This run uses the IHP SG13G2 PDK with a modified .lib file. The gates' delay, capacitance and power values were changed, so the results differ from those of the original IHP SG13G2. The other PDK files (.lef, .gds, wire RC) are unchanged.

### config.mk
export PLATFORM = ihp-sg13g2
export DESIGN_NAME = bmp180_calib_wr
export DESIGN_NICKNAME = d
export VERILOG_FILES = /design/src/rtl/bmp180_calib_wr.sv
export SDC_FILE = /design/constraint.sdc
export NUM_CORES = 1
export LEC_CHECK = 0
export BUFFER_PORTS_ARGS = -buffer_cell sg13g2_buf_4
export CAP_MARGIN = 15
export CORE_MARGIN = 20
export CORE_UTILIZATION = 38
export CTS_CLUSTER_SIZE = 6
export DETAILED_ROUTE_END_ITERATION = 12
export GPL_TIMING_DRIVEN = 0
export LIB_FILES = /design/modified/sg13g2_stdcell_typ_1p20V_25C.lib
export PLACE_DENSITY = 0.58
export RECOVER_POWER = 50
export SYNTH_ARGS = -nofsm -noshare
export SYNTH_HDL_FRONTEND = slang
export SYNTH_SLANG_ARGS = --single-unit
### constraint.sdc
create_clock -name CLK -period 1.5 [get_ports CLK]
set_input_delay 0.225 -clock CLK [delete_from_list [all_inputs] [get_ports CLK]]
set_output_delay 0.225 -clock CLK [all_outputs]
set_load 0.01 [all_outputs]
### src/rtl/bmp180_calib_wr.sv
// BMP180 calibration loader: packs MSB/LSB byte pairs into NUM_WORDS RAM writes.
// Optional macro CALIB_CHECK_EN flags 16'h0000 / 16'hFFFF coefficients on O_ERR.
module bmp180_calib_wr #(
    parameter int unsigned DATA_OPM_SZ = 16,
    parameter int unsigned ADDR_OPM_SZ = 4,
    parameter int unsigned NUM_WORDS   = 11
) (
    input  logic                   CLK,
    input  logic                   RST_n,
    input  logic                   I_START,
    input  logic                   I_ABORT,
    input  logic [7:0]             I_BYTE,
    input  logic                   I_BYTE_VLD,
    output logic                   O_WE,
    output logic [ADDR_OPM_SZ-1:0] O_ADDR_OPM,
    output logic [DATA_OPM_SZ-1:0] O_DATA_WR_OPM,
    output logic                   O_BUSY,
    output logic                   O_DONE,
    output logic                   O_ERR
);

    localparam logic [ADDR_OPM_SZ-1:0] LAST_IDX = ADDR_OPM_SZ'(NUM_WORDS - 1);

    typedef enum logic [1:0] {
        IDLE = 2'd0,
        MSB  = 2'd1,
        LSB  = 2'd2,
        DONE = 2'd3
    } state_t;

    state_t                 r_state;
    logic [ADDR_OPM_SZ-1:0] r_cnt;
    logic [7:0]             r_msb;

    logic                   w_start_acc;
    logic                   w_word_wr;
    logic [DATA_OPM_SZ-1:0] w_word;

    assign w_start_acc = (r_state == IDLE) && I_START;
    // Abort wins over a byte arriving on the same cycle.
    assign w_word_wr   = (r_state == LSB) && !I_ABORT && I_BYTE_VLD;
    assign w_word      = DATA_OPM_SZ'({r_msb, I_BYTE});

    always_ff @(posedge CLK or negedge RST_n) begin
        if (!RST_n) begin
            r_state       <= IDLE;
            r_cnt         <= '0;
            r_msb         <= '0;
            O_WE          <= 1'b0;
            O_ADDR_OPM    <= '0;
            O_DATA_WR_OPM <= '0;
            O_BUSY        <= 1'b0;
            O_DONE        <= 1'b0;
        end else begin
            O_WE   <= 1'b0;
            O_DONE <= 1'b0;
            case (r_state)
                IDLE: begin
                    if (w_start_acc) begin
                        r_state <= MSB;
                        r_cnt   <= '0;
                        O_BUSY  <= 1'b1;
                    end
                end
                MSB: begin
                    if (I_ABORT) begin
                        r_state <= IDLE;
                        O_BUSY  <= 1'b0;
                    end else if (I_BYTE_VLD) begin
                        r_msb   <= I_BYTE;
                        r_state <= LSB;
                    end
                end
                LSB: begin
                    if (I_ABORT) begin
                        r_state <= IDLE;
                        O_BUSY  <= 1'b0;
                    end else if (w_word_wr) begin
                        O_WE          <= 1'b1;
                        O_ADDR_OPM    <= r_cnt;
                        O_DATA_WR_OPM <= w_word;
                        // Returning straight to MSB lets a byte during O_WE start the next word.
                        if (r_cnt == LAST_IDX) begin
                            r_state <= DONE;
                            O_BUSY  <= 1'b0;
                        end else begin
                            r_cnt   <= r_cnt + ADDR_OPM_SZ'(1);
                            r_state <= MSB;
                        end
                    end
                end
                DONE: begin
                    O_DONE  <= 1'b1;
                    r_state <= IDLE;
                end
                default: r_state <= IDLE;
            endcase
        end
    end

`ifdef CALIB_CHECK_EN
    // Sticky flag for erased/unprogrammed coefficients; the word is still written.
    always_ff @(posedge CLK or negedge RST_n) begin
        if (!RST_n) begin
            O_ERR <= 1'b0;
        end else if (w_start_acc) begin
            O_ERR <= 1'b0;
        end else if (w_word_wr && ((w_word == '0) || (w_word == '1))) begin
            O_ERR <= 1'b1;
        end
    end
`else
    assign O_ERR = 1'b0;
`endif

endmodule

### ihp-sg13g2_excerpts/config.mk
# Some lines of ihp-sg13g2/config.mk
# The design's config.mk overrides what is set with ?=.
export DONT_USE_CELLS += \
sg13g2_lgcp_1 \
sg13g2_sighold \
sg13g2_slgcp_1 \
sg13g2_dfrbp_2
export IO_PLACER_V ?= Metal2
export IO_PLACER_H ?= Metal3
export MIN_ROUTING_LAYER    ?= Metal2
export MAX_ROUTING_LAYER    ?= Metal5
### ihp-sg13g2_excerpts/tech.lef
# Some lines of ihp-sg13g2/lef/sg13g2_tech.lef
LAYER Metal2
  TYPE ROUTING ;
  DIRECTION VERTICAL ;
  PITCH 0.48 ;
  WIDTH 0.20 ;
END Metal2
LAYER Metal3
  TYPE ROUTING ;
  DIRECTION HORIZONTAL ;
  PITCH 0.42 ;
  WIDTH 0.20 ;
END Metal3
LAYER Metal4
  TYPE ROUTING ;
  DIRECTION VERTICAL ;
  PITCH 0.48 ;
  WIDTH 0.20 ;
END Metal4
LAYER Metal5
  TYPE ROUTING ;
  DIRECTION HORIZONTAL ;
  PITCH 0.42 ;
  WIDTH 0.20 ;
END Metal5
# Some lines of ihp-sg13g2/lef/sg13g2_stdcell.lef
SITE CoreSite
  CLASS CORE ;
  SIZE 0.48 BY 3.78 ;
END CoreSite
### ihp-sg13g2_excerpts/setRC.tcl
# Some lines of ihp-sg13g2/setRC.tcl
# kohm/um and pF/um, for estimates until the routed wires are extracted.
set_layer_rc -layer Metal2 -resistance 2.53519E-03 -capacitance 1.69121E-04
set_layer_rc -layer Metal3 -resistance 1.54329E-03 -capacitance 1.82832E-04
set_layer_rc -layer Metal4 -resistance 6.31424E-04 -capacitance 1.66454E-04
set_layer_rc -layer Metal5 -resistance 6.84051E-04 -capacitance 8.57431E-05
set_wire_rc -signal -resistance 2.07259E-03 -capacitance 1.73072E-04
set_wire_rc -clock -resistance 2.48603E-03 -capacitance 1.44812E-04
### ihp-sg13g2_excerpts/modified/cells.lib
/* modified .lib: these are not the original PDK's values */
/* An excerpt, not the whole library; the values are the modified ones that the flow read. Cells:
   for some kinds of gate, the type with the most instances after synthesis (run 1). Some cells of
   the worst setup path after synthesis (run 1) are included. Some of that path's arcs have their
   delay table, with only the index points near the path's slews and loads. Where several tables fit
   an arc's edges, the slowest sets its delay; tables that set no delay on this path are left out.
   Further tables are examples, with their first few index points only. Everything else is left out.
   */
/* /design/modified/sg13g2_stdcell_typ_1p20V_25C.lib (modified) */
library (sg13g2_stdcell_typ_1p20V_25C) {
  delay_model : table_lookup;
  capacitive_load_unit (1,pf);
  leakage_power_unit : "1pW";
  time_unit : "1ns";
  voltage_unit : "1V";
  nom_voltage : 1.2;
  power_lut_template (POWER_7x7ds1) {
    variable_1 : input_transition_time;
    variable_2 : total_output_net_capacitance;
  }
  lu_table_template (TIMING_DELAY_7x7ds1) {
    variable_1 : input_net_transition;
    variable_2 : total_output_net_capacitance;
  }
  power_lut_template (passive_POWER_7x1ds1) {
    variable_1 : input_transition_time;
  }
  cell (sg13g2_a21oi_1) {
    area : 9.072;
    cell_leakage_power : 153.399;
    pin (Y) {
      direction : "output";
      function : "!((A1*A2)+B1)";
      max_capacitance : 0.3;
      timing () {
        related_pin : "A1";
        timing_sense : negative_unate;
        timing_type : combinational;
        cell_rise (TIMING_DELAY_7x7ds1) {
          index_1 ("0.0186, 0.0966, 0.174");
          index_2 ("0.001, 0.0234");
          values ( \
            "0.0778709, 0.296647", \
            "0.120595, 0.350529", \
            "0.143983, 0.39583" \
          );
        }
      }
    }
    pin (A1) {
      direction : "input";
      capacitance : 0.00256183;
      rise_capacitance : 0.00253803;
      fall_capacitance : 0.00258563;
    }
    pin (A2) {
      direction : "input";
      capacitance : 0.00259207;
      rise_capacitance : 0.00263145;
      fall_capacitance : 0.00255269;
    }
    pin (B1) {
      direction : "input";
      capacitance : 0.00244655;
      rise_capacitance : 0.00250648;
      fall_capacitance : 0.00238662;
    }
  }
  cell (sg13g2_and2_1) {
    area : 9.072;
    cell_leakage_power : 282.101;
    pin (X) {
      direction : "output";
      function : "(A*B)";
      max_capacitance : 0.3;
      timing () {
        related_pin : "A";
        timing_sense : positive_unate;
        timing_type : combinational;
        cell_rise (TIMING_DELAY_7x7ds1) {
          index_1 ("0.0186, 0.0966");
          index_2 ("0.001, 0.0234");
          values ( \
            "0.0921535, 0.187764", \
            "0.136897, 0.233861" \
          );
        }
      }
    }
    pin (A) {
      direction : "input";
      capacitance : 0.00211032;
      rise_capacitance : 0.00211183;
      fall_capacitance : 0.00210881;
    }
    pin (B) {
      direction : "input";
      capacitance : 0.00210498;
      rise_capacitance : 0.00214928;
      fall_capacitance : 0.00206067;
    }
  }
  cell (sg13g2_buf_1) {
    area : 7.2576;
    cell_leakage_power : 232.769;
    pin (X) {
      direction : "output";
      function : "A";
      max_capacitance : 0.3;
    }
    pin (A) {
      direction : "input";
      capacitance : 0.00187861;
      rise_capacitance : 0.00190297;
      fall_capacitance : 0.00185426;
    }
  }
  cell (sg13g2_buf_8) {
    area : 23.5872;
    pin (X) {
      direction : "output";
      function : "A";
      max_capacitance : 2.4;
      timing () {
        related_pin : "A";
        timing_sense : positive_unate;
        timing_type : combinational;
        cell_rise (TIMING_DELAY_7x7ds1) {
          index_1 ("0.0186, 0.0966, 0.174");
          index_2 ("0.001, 0.1872");
          values ( \
            "0.054753, 0.126137", \
            "0.0918049, 0.164341", \
            "0.11591, 0.190371" \
          );
        }
      }
    }
    pin (A) {
      direction : "input";
      capacitance : 0.0071096;
      rise_capacitance : 0.00722835;
      fall_capacitance : 0.00699086;
    }
  }
  cell (sg13g2_dfrbpq_1) {
    area : 48.9888;
    cell_leakage_power : 724.933;
    pin (Q) {
      direction : "output";
      function : "IQ";
      max_capacitance : 0.3;
      timing () {
        related_pin : "CLK";
        timing_sense : non_unate;
        timing_type : rising_edge;
        cell_rise (TIMING_DELAY_7x7ds1) {
          index_1 ("0.0186, 0.0966");
          index_2 ("0.001, 0.0234, 0.039");
          values ( \
            "0.2204, 0.312394, 0.37347", \
            "0.273375, 0.36618, 0.427419" \
          );
        }
      }
    }
    pin (CLK) {
      direction : "input";
      capacitance : 0.0026035;
      rise_capacitance : 0.00279119;
      fall_capacitance : 0.00238453;
      internal_power () {
        rise_power (passive_POWER_7x1ds1) {
          index_1 ("0.0186, 0.0966, 0.174");
          values ( \
            "0.0173435, 0.016737, 0.0167784" \
          );
        }
      }
    }
    pin (D) {
      direction : "input";
      capacitance : 0.00133444;
      rise_capacitance : 0.00132496;
      fall_capacitance : 0.00134394;
    }
    pin (RESET_B) {
      direction : "input";
      capacitance : 0.00478146;
      rise_capacitance : 0.00479079;
      fall_capacitance : 0.00477368;
    }
    ff (IQ,IQN) {
      clear : "RESET_B'";
      clocked_on : "CLK";
      next_state : "D";
    }
  }
  cell (sg13g2_inv_1) {
    area : 5.4432;
    cell_leakage_power : 126.636;
    pin (Y) {
      direction : "output";
      function : "!(A)";
      max_capacitance : 0.3;
    }
    pin (A) {
      direction : "input";
      capacitance : 0.00301082;
      rise_capacitance : 0.00306516;
      fall_capacitance : 0.0029565;
    }
  }
  cell (sg13g2_inv_4) {
    area : 10.8864;
    pin (Y) {
      direction : "output";
      function : "!(A)";
      max_capacitance : 1.2;
      timing () {
        related_pin : "A";
        timing_sense : negative_unate;
        timing_type : combinational;
        cell_rise (TIMING_DELAY_7x7ds1) {
          index_1 ("0.0186, 0.0966, 0.174, 0.3294");
          index_2 ("0.001, 0.0936");
          values ( \
            "0.0282399, 0.142652", \
            "0.0525015, 0.214333", \
            "0.0641708, 0.270975", \
            "0.0776631, 0.358606" \
          );
        }
      }
    }
    pin (A) {
      direction : "input";
      capacitance : 0.0117822;
      rise_capacitance : 0.0119934;
      fall_capacitance : 0.0115708;
    }
  }
  cell (sg13g2_mux2_1) {
    area : 18.144;
    cell_leakage_power : 436.02;
    pin (X) {
      direction : "output";
      function : "(!S*A0)+(S*A1)";
      max_capacitance : 0.3;
      timing () {
        related_pin : "S";
        timing_sense : negative_unate;
        timing_type : combinational;
        when : "(A0 * !A1)";
        cell_fall (TIMING_DELAY_7x7ds1) {
          index_1 ("0.0186, 0.0966");
          index_2 ("0.001, 0.0234");
          values ( \
            "0.178803, 0.264042", \
            "0.22187, 0.307016" \
          );
        }
      }
      internal_power () {
        related_pin : "S";
        rise_power (POWER_7x7ds1) {
          index_1 ("0.0186, 0.0966, 0.174");
          index_2 ("0.001, 0.0234, 0.039");
          values ( \
            "0.0116183, 0.0121054, 0.0121406", \
            "0.0115014, 0.0119638, 0.0120386", \
            "0.0114614, 0.0118333, 0.0119121" \
          );
        }
      }
    }
    pin (A0) {
      direction : "input";
      capacitance : 0.00272494;
      rise_capacitance : 0.00276655;
      fall_capacitance : 0.00268332;
    }
    pin (A1) {
      direction : "input";
      capacitance : 0.00282692;
      rise_capacitance : 0.00286836;
      fall_capacitance : 0.00278547;
    }
    pin (S) {
      direction : "input";
      capacitance : 0.0049493;
      rise_capacitance : 0.00499466;
      fall_capacitance : 0.00490395;
    }
  }
  cell (sg13g2_nand2_2) {
    area : 10.8864;
    pin (Y) {
      direction : "output";
      function : "!(A*B)";
      max_capacitance : 0.6;
      timing () {
        related_pin : "A";
        timing_sense : negative_unate;
        timing_type : combinational;
        cell_fall (TIMING_DELAY_7x7ds1) {
          index_1 ("0.0186, 0.0966, 0.174, 0.3294");
          index_2 ("0.001, 0.0468");
          values ( \
            "0.0272038, 0.125917", \
            "0.0476909, 0.166487", \
            "0.0592502, 0.201726", \
            "0.0748088, 0.257169" \
          );
        }
      }
    }
    pin (A) {
      direction : "input";
      capacitance : 0.0044733;
      rise_capacitance : 0.00454738;
      fall_capacitance : 0.00439922;
    }
    pin (B) {
      direction : "input";
      capacitance : 0.0045705;
      rise_capacitance : 0.00476185;
      fall_capacitance : 0.00437916;
    }
  }
  cell (sg13g2_nand2b_1) {
    area : 9.072;
    cell_leakage_power : 263.667;
    pin (Y) {
      direction : "output";
      function : "!(!A_N*B)";
      max_capacitance : 0.3;
    }
    pin (A_N) {
      direction : "input";
      capacitance : 0.00179374;
      rise_capacitance : 0.00181768;
      fall_capacitance : 0.00176981;
    }
    pin (B) {
      direction : "input";
      capacitance : 0.0024203;
      rise_capacitance : 0.00251497;
      fall_capacitance : 0.00232563;
    }
  }
  cell (sg13g2_nor2_1) {
    area : 7.2576;
    cell_leakage_power : 116.093;
    pin (Y) {
      direction : "output";
      function : "!(A+B)";
      max_capacitance : 0.3;
    }
    pin (A) {
      direction : "input";
      capacitance : 0.00234132;
      rise_capacitance : 0.00231938;
      fall_capacitance : 0.00236327;
    }
    pin (B) {
      direction : "input";
      capacitance : 0.00224768;
      rise_capacitance : 0.00230443;
      fall_capacitance : 0.00219091;
    }
  }
  cell (sg13g2_nor2b_2) {
    area : 12.7008;
    pin (Y) {
      direction : "output";
      function : "!(A+!B_N)";
      max_capacitance : 0.6;
      timing () {
        related_pin : "B_N";
        timing_sense : positive_unate;
        timing_type : combinational;
        cell_rise (TIMING_DELAY_7x7ds1) {
          index_1 ("0.0966, 0.174");
          index_2 ("0.001, 0.0468, 0.078");
          values ( \
            "0.205188, 0.443744, 0.60229", \
            "0.249621, 0.489572, 0.648057" \
          );
        }
      }
    }
    pin (A) {
      direction : "input";
      capacitance : 0.00436717;
      rise_capacitance : 0.00448754;
      fall_capacitance : 0.0042468;
    }
    pin (B_N) {
      direction : "input";
      capacitance : 0.00206396;
      rise_capacitance : 0.00209827;
      fall_capacitance : 0.00202966;
    }
  }
  cell (sg13g2_o21ai_1) {
    area : 9.072;
    cell_leakage_power : 192.493;
    pin (Y) {
      direction : "output";
      function : "!((A1+A2)*B1)";
      max_capacitance : 0.3;
      timing () {
        related_pin : "A1";
        timing_sense : negative_unate;
        timing_type : combinational;
        cell_rise (TIMING_DELAY_7x7ds1) {
          index_1 ("0.0186, 0.0966, 0.174");
          index_2 ("0.001, 0.0234");
          values ( \
            "0.111625, 0.373457", \
            "0.159232, 0.427573", \
            "0.190186, 0.473888" \
          );
        }
      }
      internal_power () {
        related_pin : "B1";
        rise_power (POWER_7x7ds1) {
          index_1 ("0.0186, 0.0966, 0.174");
          index_2 ("0.001, 0.0234, 0.039");
          values ( \
            "0.00181245, 0.00236207, 0.00235391", \
            "0.00164831, 0.00210947, 0.00215118", \
            "0.001807, 0.00195466, 0.00210059" \
          );
        }
      }
    }
    pin (A1) {
      direction : "input";
      capacitance : 0.00320297;
      rise_capacitance : 0.00329097;
      fall_capacitance : 0.00311497;
    }
    pin (A2) {
      direction : "input";
      capacitance : 0.00317357;
      rise_capacitance : 0.00335116;
      fall_capacitance : 0.00299598;
    }
    pin (B1) {
      direction : "input";
      capacitance : 0.00304915;
      rise_capacitance : 0.00313464;
      fall_capacitance : 0.00296366;
    }
  }
  cell (sg13g2_tielo) {
    area : 7.2576;
    cell_leakage_power : 70.5746;
    pin (L_LO) {
      direction : "output";
      function : "0";
    }
  }
}
The following results are with the modified .lib, not the original.
Cells and area after synthesis (run 1), for the excerpt's cell types --
Cells by type:
- dfrbpq_1 | number 37, area 1812.6 um^2
- mux2_1 | number 27, area 489.9 um^2
- o21ai_1 | number 9, area 81.6 um^2
- nand2b_1 | number 5, area 45.4 um^2
- inv_1 | number 5, area 27.2 um^2
- nor2_1 | number 4, area 29.0 um^2
- a21oi_1 | number 3, area 27.2 um^2
- buf_1 | number 2, area 14.5 um^2
- buf_8 | number 1, area 23.6 um^2
- nor2b_2 | number 1, area 12.7 um^2
- inv_4 | number 1, area 10.9 um^2
- nand2_2 | number 1, area 10.9 um^2
- and2_1 | number 1, area 9.1 um^2
- tielo | number 1, area 7.3 um^2
- types not in the excerpt (10) | number 21, area 206.8 um^2
- all cells | number 119, area 2808.6 um^2

Cell delays on the worst setup path before layout (run 1) --
OpenSTA, ideal clock, no wires.
Launch: path type flip-flop to flip-flop, clock arrival at the launching flip-flop 0.0000 ns
Arc by arc:
- dfrbpq_1 | timing arc CLK->Q, edge in and out rise->rise, slew at the input 0.0000 ns, load capacitance 0.0187 pF, cell delay 0.2801 ns, output arrival 0.2801 ns
- nor2b_2 | timing arc B_N->Y, edge in and out rise->rise, slew at the input 0.1198 ns, load capacitance 0.0147 pF, cell delay 0.2898 ns, output arrival 0.5700 ns
- nand2_2 | timing arc A->Y, edge in and out rise->fall, slew at the input 0.1550 ns, load capacitance 0.0292 pF, cell delay 0.1406 ns, output arrival 0.7106 ns
- inv_4 | timing arc A->Y, edge in and out fall->rise, slew at the input 0.1140 ns, load capacitance 0.0198 pF, cell delay 0.0900 ns, output arrival 0.8007 ns
- buf_8 | timing arc A->X, edge in and out rise->rise, slew at the input 0.0736 ns, load capacitance 0.0446 pF, cell delay 0.0978 ns, output arrival 0.8985 ns
- mux2_1 | timing arc S->X, edge in and out rise->fall, slew at the input 0.0369 ns, load capacitance 0.0013 pF, cell delay 0.1902 ns, output arrival 1.0887 ns
At the end point: arrival time 1.0887 ns, data required time 1.3235 ns, setup slack 0.2348 ns

The following results are with the modified .lib, not the original.
==> qor.csv, run 1 <==
metric,value,unit
status,finished clean,
grt_max_degree,9,
path_clk_slew,0.04,ns
worst_slew_margin_rel,89.6,%
cap_viol_max_count,0,
yosysSeqAreaShare,64.5,%
power.net_switching,0.474,mW
hold_violations,0,
crit_fanout,8,
setup_viol,0,
period_minus_slack,1.38,ns
slew_viol_final,0,
initial_core_util,39.5,%
wl_per_cell,28.5,µm
rsz0062_at_grt,false,
skew,0.00492,ns
syn_area,2810,µm²
place.port_buffers,35,
swShare,12.4,%
dp_slack,-0.266,ns
clk_path_buf_depth,2,
final_area,3510,µm²
antenna_found_initial,0,
drive_above_1_share,24.3,%
endpoint_kind,flop,
clock_power_share,12.4,%
clock-sinks,37,
leakagePower,321,nW
synthTopCellsByArea,"dfrbpq_1, mux2_1, o21ai_1",
syn_inst,119,
peakVddDrop,4340,µV
core-area,7110,µm²
grt_first_pass_wirelength,7.87,mm
ys_ff_latch,37,
rows,22,
post_dp_cell_area,3370,µm²
grt_usage,4.76,%
synth_top_cell_by_area,dfrbpq_1,
cts_inserted_buffers,9,
diodes,0,
fp.dieH,126,µm
p_int,3.33,mW
routed_via_density,5.88,
p_seq_share,73.5,%
cts_root_buf,buf_4,
crit_path_start_kind,flop,
yosysTopAreaCellShare,64.5,%
yosys_warnings,1,
power_density,1080,nW/µm²
max_freq,724,MHz
fin_cells,177,
synth_nets,132,
tightestPinTransition,0.262,ns
gp_congestion,0.521,
worstPathRequired,1.54,ns
n_tap_cell,0,
route.detailed.drc,0,
cts_tree,built,
synth.avg_cell_area,23.6,µm²
hold_class,input pin to flop,
grt.overflow.total,0,
reg2reg_slack,0.12,ns
worstPathArrival,1.42,ns
ant_nets,0,
nets,189,
die_w,126,µm
synth_cell_types,24,
cts_hold_buf,0,
drt_iter0_drc,30,
nFillCells,415,
dpl.hpwl,3.73,mm
drv_fanout,0,
dp.cells,162,
htree_levels,3,
pwr-share-comb,14.1,%
fin_crit_sh,92.0,%
clock_latency,0.22,ns
dr.pass1.iters,4,
syn_to_final_growth,25.1,%
grt_pass1_vias,1191,
critPathKind,flop to flop,
setup_slack,0.120,ns
die_area,15900,µm²
dr_total_vias,1040,
routed_wl,5.04,mm
pin_count,37,
[stage by stage]
stage,utilization (%),hold slack (ns),setup TNS [ns],power (mW)
6_report,49.5,0.182,0,3.81
5_1_grt,49.5,0.170,0,3.93
4_1_cts,49.9,0.172,0,3.87
3_5_place_dp,47.5,0.408,-2.76,3.41
3_3_place_gp,46.7,0.408,0,3.39
2_1_floorplan,-,0.306,0,3.06
[timing repair]
item / CTS / global route
resized for setup: 2 / 2
pin swaps: 0 / 2
setup buffers: 3 / 0
setup endpoints to repair: 16 / 12
[placed cells by master, fill, tap and decap left out, types with 2 or more instances in the layout]
cell type and count:
a22oi_1 2, nand4_1 3, buf_2 3, nand2_1 4
nand3_1 5, a21oi_1 3, nor2b_1 2, mux2_1 27
inv_1 7, o21ai_1 9, dlygate4sd2_1 6, nand2b_1 5
buf_1 16, nor2_1 4, buf_4 34, dfrbpq_1 36
[logic make-up after synthesis]
kind of cell	synth area share, %
AOI/OAI and AO/OA	5.62
muxes	17.4
DFF	64.5
buffers and inverters	3.55
other	0.258
and+or+nand+nor	8.59
[power groups by stage]
stage / combinational (mW) / clock, mW / sequential [mW]
5_1_grt: 0.585 / 0.523 / 2.82
3_3_place_gp: 0.571 / 0 / 2.82
2_1_floorplan: 0.212 / 0 / 2.85
4_1_cts: 0.581 / 0.485 / 2.81
6_report: 0.537 / 0.473 / 2.80
3_5_place_dp: 0.575 / 0 / 2.83
[layer usage]
| metal | vias up | track usage (%) | wire length, µm |
|---|---|---|---|
| Metal5 | - | 0 | 0 |
| Metal4 | 0 | 0 | 22 |
| Metal2 | 480 | 11.9 | 2680 |
| Metal1 | 555 | - | - |
| Metal3 | 5 | 7.68 | 2340 |
[path summary, 6_finish.rpt]
path	start	to	cells after the start
worst max-delay path	r_state[1]$_DFFE_PN0P_	O_DATA_WR_OPM[10]$_DFFE_PN0P_	6
min in group asynchronous	RST_n	r_state[1]$_DFFE_PN0P_	1
max in group asynchronous	RST_n	O_DATA_WR_OPM[3]$_DFFE_PN0P_	3
worst max register to register	r_state[1]$_DFFE_PN0P_	O_DATA_WR_OPM[10]$_DFFE_PN0P_	6
worst min register to register	O_DATA_WR_OPM[5]$_DFFE_PN0P_	O_DATA_WR_OPM[5]$_DFFE_PN0P_	1
worst min-delay path	I_ABORT	r_state[1]$_DFFE_PN0P_	2
[state kept, by name (all words and copies together) (netlist names)]
name / count
O_ADDR_OPM: 4
O_BUSY: 1
O_DATA_WR_OPM: 16
O_DONE: 1
O_WE: 1
r_cnt: 4
r_msb: 8
r_state: 2
[cell usage after synthesis]
| cell | n |
|---|---|
| a21o_1 | 1 |
| a21oi_1 | 3 |
| a221oi_1 | 1 |
| a22oi_1 | 2 |
| and2_1 | 1 |
| buf_1 | 2 |
| buf_2 | 1 |
| buf_4 | 1 |
| buf_8 | 1 |
| dfrbpq_1 | 37 |
| inv_1 | 5 |
| inv_4 | 1 |
| mux2_1 | 27 |
| nand2_1 | 4 |
| nand2_2 | 1 |
| nand2b_1 | 5 |
| nand3_1 | 5 |
| nand4_1 | 3 |
| nor2_1 | 4 |
| nor2b_1 | 2 |
| nor2b_2 | 1 |
| nor3_1 | 1 |
| o21ai_1 | 9 |
| tielo | 1 |
[worst max-delay path, stage by stage (launching register included)]
cell and delay (ns):
dfrbpq_2 0.31, nor2b_2 0.25, nand2_2 0.09, inv_4 0.09, buf_8 0.09, buf_2 0.14, mux2_1 0.24
[cell type report]
cell class	count	area, µm²	area share (%)
inverters	6	39.9	1.14
flip-flops and latches	37	1810	51.6
clock inverters	3	16.3	0.465
repair buffers	46	555	15.8
tie cells	1	7.26	0.207
clock buffers	9	131	3.72
plain buffers	5	61.7	1.76
multi-input cells	70	889	25.3
(Power assumes the default switching activity.)
==> run 2: changes to the inputs <==
--- a/config.mk
+++ b/config.mk
@@ -5,15 +5,17 @@
 export SDC_FILE = /design/constraint.sdc
 export NUM_CORES = 1
 export LEC_CHECK = 0
-export BUFFER_PORTS_ARGS = -buffer_cell sg13g2_buf_4
 export CAP_MARGIN = 15
+export CELL_PAD_IN_SITES_DETAIL_PLACEMENT = 0
+export CELL_PAD_IN_SITES_GLOBAL_PLACEMENT = 2
 export CORE_MARGIN = 20
 export CORE_UTILIZATION = 38
 export CTS_CLUSTER_SIZE = 6
 export DETAILED_ROUTE_END_ITERATION = 12
+export DONT_BUFFER_PORTS = 1
 export GPL_TIMING_DRIVEN = 0
 export LIB_FILES = /design/modified/sg13g2_stdcell_typ_1p20V_25C.lib
-export PLACE_DENSITY = 0.58
+export PLACE_DENSITY = 0.7
 export RECOVER_POWER = 50
 export SYNTH_ARGS = -nofsm -noshare
 export SYNTH_HDL_FRONTEND = slang
The following results are with the modified .lib, not the original.
==> run 2 against run 1 <==
  * Combinational power fell by 56%
  * Clock skew fell by 0.0017 ns
  * Power fell by 6.0%
  * Sequential share of layout area rose by 8.8 points
  * Critical path type unchanged
==> qor.csv, run 2 (synthesis results as in run 1) <==
metric,value,unit,change
tightestPinTransition,0.245,ns,was 0.262 ns
drive_above_1_share,13.2,%,was 24.3%
cts_hold_buf,0,,unchanged
final_cell_mix,"dfrbpq_1, mux2_1, buf_4",,"was dfrbpq_1, buf_4, mux2_1"
cts_tree,built,,unchanged
drt-metal2-wl,2.39,mm,was 2.68 mm
gp_congestion,0.506,,was 0.521
diodes,0,,unchanged
max_freq,731,MHz,was 724 MHz
grt_max_degree,38,,was 9
cts_inserted_buffers,9,,unchanged
path_clk_slew,0.04,ns,about the same
worst_slew_margin_rel,90.2,%,was 89.6%
dr_total_vias,932,,"was 1,040"
hold_class,input pin to flop,,unchanged
clock-sinks,37,,unchanged
drv_fanout,0,,unchanged
dr.pass1.iters,4,,unchanged
slew_viol_final,0,,unchanged
rsz0062_at_grt,false,,unchanged
die_w,126,µm,unchanged
routed_wl,4.65,mm,was 5.04 mm
routed_via_density,6.85,,was 5.88
largest_register,O_DATA_WR_OPM,,unchanged
place.port_buffers,0,,was 35
fin_crit_sh,91.3,%,was 92.0%
fin_cells,136,,was 177
period_minus_slack,1.37,ns,was 1.38 ns
grt_first_pass_wirelength,7.11,mm,was 7.87 mm
clock_latency,0.21,ns,was 0.22 ns
antenna_found_initial,0,,unchanged
grt_pass1_vias,971,,"was 1,191"
critPathKind,flop to flop,,unchanged
grt.overflow.total,0,,unchanged
largest_reg_flops,16,,unchanged
route.detailed.drc,0,,unchanged
dp.cells,122,,was 162
grt_usage,4.37,%,was 4.76%
syn_to_final_growth,6.98,%,was 25.1%
initial_core_util,39.5,%,unchanged
htree_levels,3,,unchanged
pin_count,37,,unchanged
skew,0.00324,ns,was 0.00492 ns
holdWs,0.0892,ns,was 0.182 ns
dr_wl_metal3,2.24,mm,was 2.34 mm
peakVddDrop,4000,µV,was 4340 µV
wl_metal4,18,µm,was 22 µm
status,finished clean,,unchanged
drt_iter0_drc,30,,unchanged
power.total,3.58,mW,was 3.81 mW
endpoint_kind,flop,,unchanged
die_area,15900,µm²,unchanged
cts_root_buf,buf_4,,unchanged
fp.dieH,126,µm,unchanged
final_core_util,42.3,%,was 49.5%
n_tap_cell,0,,unchanged
setup_viol,0,,unchanged
core-area,7110,µm²,unchanged
crit_path_start_kind,flop,,unchanged
hold_violations,0,,unchanged
dpl.hpwl,3.39,mm,was 3.73 mm
power_density,1190,nW/µm²,was 1080 nW/µm²
worstPathRequired,1.51,ns,was 1.54 ns
leakagePower,346,nW,was 321 nW
cap_viol_max_count,0,,unchanged
reg_top3,"O_DATA_WR_OPM: 16 flops, r_msb: 8 flops",,unchanged
clk_path_buf_depth,2,,unchanged
rows,22,,unchanged
crit_fanout,8,,unchanged
ant_nets,0,,unchanged
worstPathArrival,1.38,ns,was 1.42 ns
final_common_cell,dfrbpq_1,,unchanged
wl_per_cell,34.2,µm,was 28.5 µm
nets,148,,was 189
## run 2: layer usage
layer	global-route usage, %	up-vias	share of wire [%]
Metal5	0	-	0.15
Metal4	0	2	0.39
Metal3	7.01	14	48
Metal2	11.0	438	51
Metal1	-	478	-
## run 2: critical path: stages (launching register included)
cell	delay (ns)
dfrbpq_2	0.31
nor2b_2	0.25
nand2_2	0.12
buf_4	0.11
buf_1	0.17
o21ai_1	0.20
## run 2: final timing paths
kind	startpoint	to	slack, ns	cells past startpoint
max in group asynchronous	RST_n	O_DATA_WR_OPM[1]$_DFFE_PN0P_	1.30	0
min in group asynchronous	RST_n	O_BUSY$_DFFE_PN0P_	0.15	0
setup reg to reg	r_state[1]$_DFFE_PN0P_	r_cnt[3]$_DFFE_PN0P_	0.13	5
hold reg to reg	r_msb[0]$_DFFE_PN0P_	O_DATA_WR_OPM[8]$_DFFE_PN0P_	0.44	1
setup / recovery	r_state[1]$_DFFE_PN0P_	r_cnt[3]$_DFFE_PN0P_	0.13	5
hold / removal	I_ABORT	r_state[1]$_DFFE_PN0P_	0.09	1
## run 2: metrics by stage
step | TNS (ns) | worst slack, ns | instance area [µm²]
global placement | -0.0826 | -0.0124 | 2810
global route | 0 | 0.0307 | 3000
floorplan | 0 | 0.235 | 2810
CTS | 0 | 0.00140 | 2990
finish | 0 | 0.131 | 3000
detailed placement | -2.28 | -0.258 | 2830
## run 2: layout make-up
type                    count  area [µm²]
fillers                   418        4100
flip-flops and latches     37        1810
multi-input cells          70         893
clock buffers               9         131
plain buffers               5        61.7
repair buffers              5        43.5
inverters                   6        38.1
clock inverters             3        16.3
tie cells                   1        7.26
## run 2: power by group
group          switching [mW]  internal, mW  total [mW]
clock network           0.216         0.254       0.470
logic                  0.0518         0.183       0.235
registers               0.163          2.71        2.88
total                   0.431          3.15        3.58
## run 2: repair_timing
item                                    in CTS  in global routing
resized for setup                            1                  3
setup buffers                                2                  0
endpoints found under the setup margin      16                 14
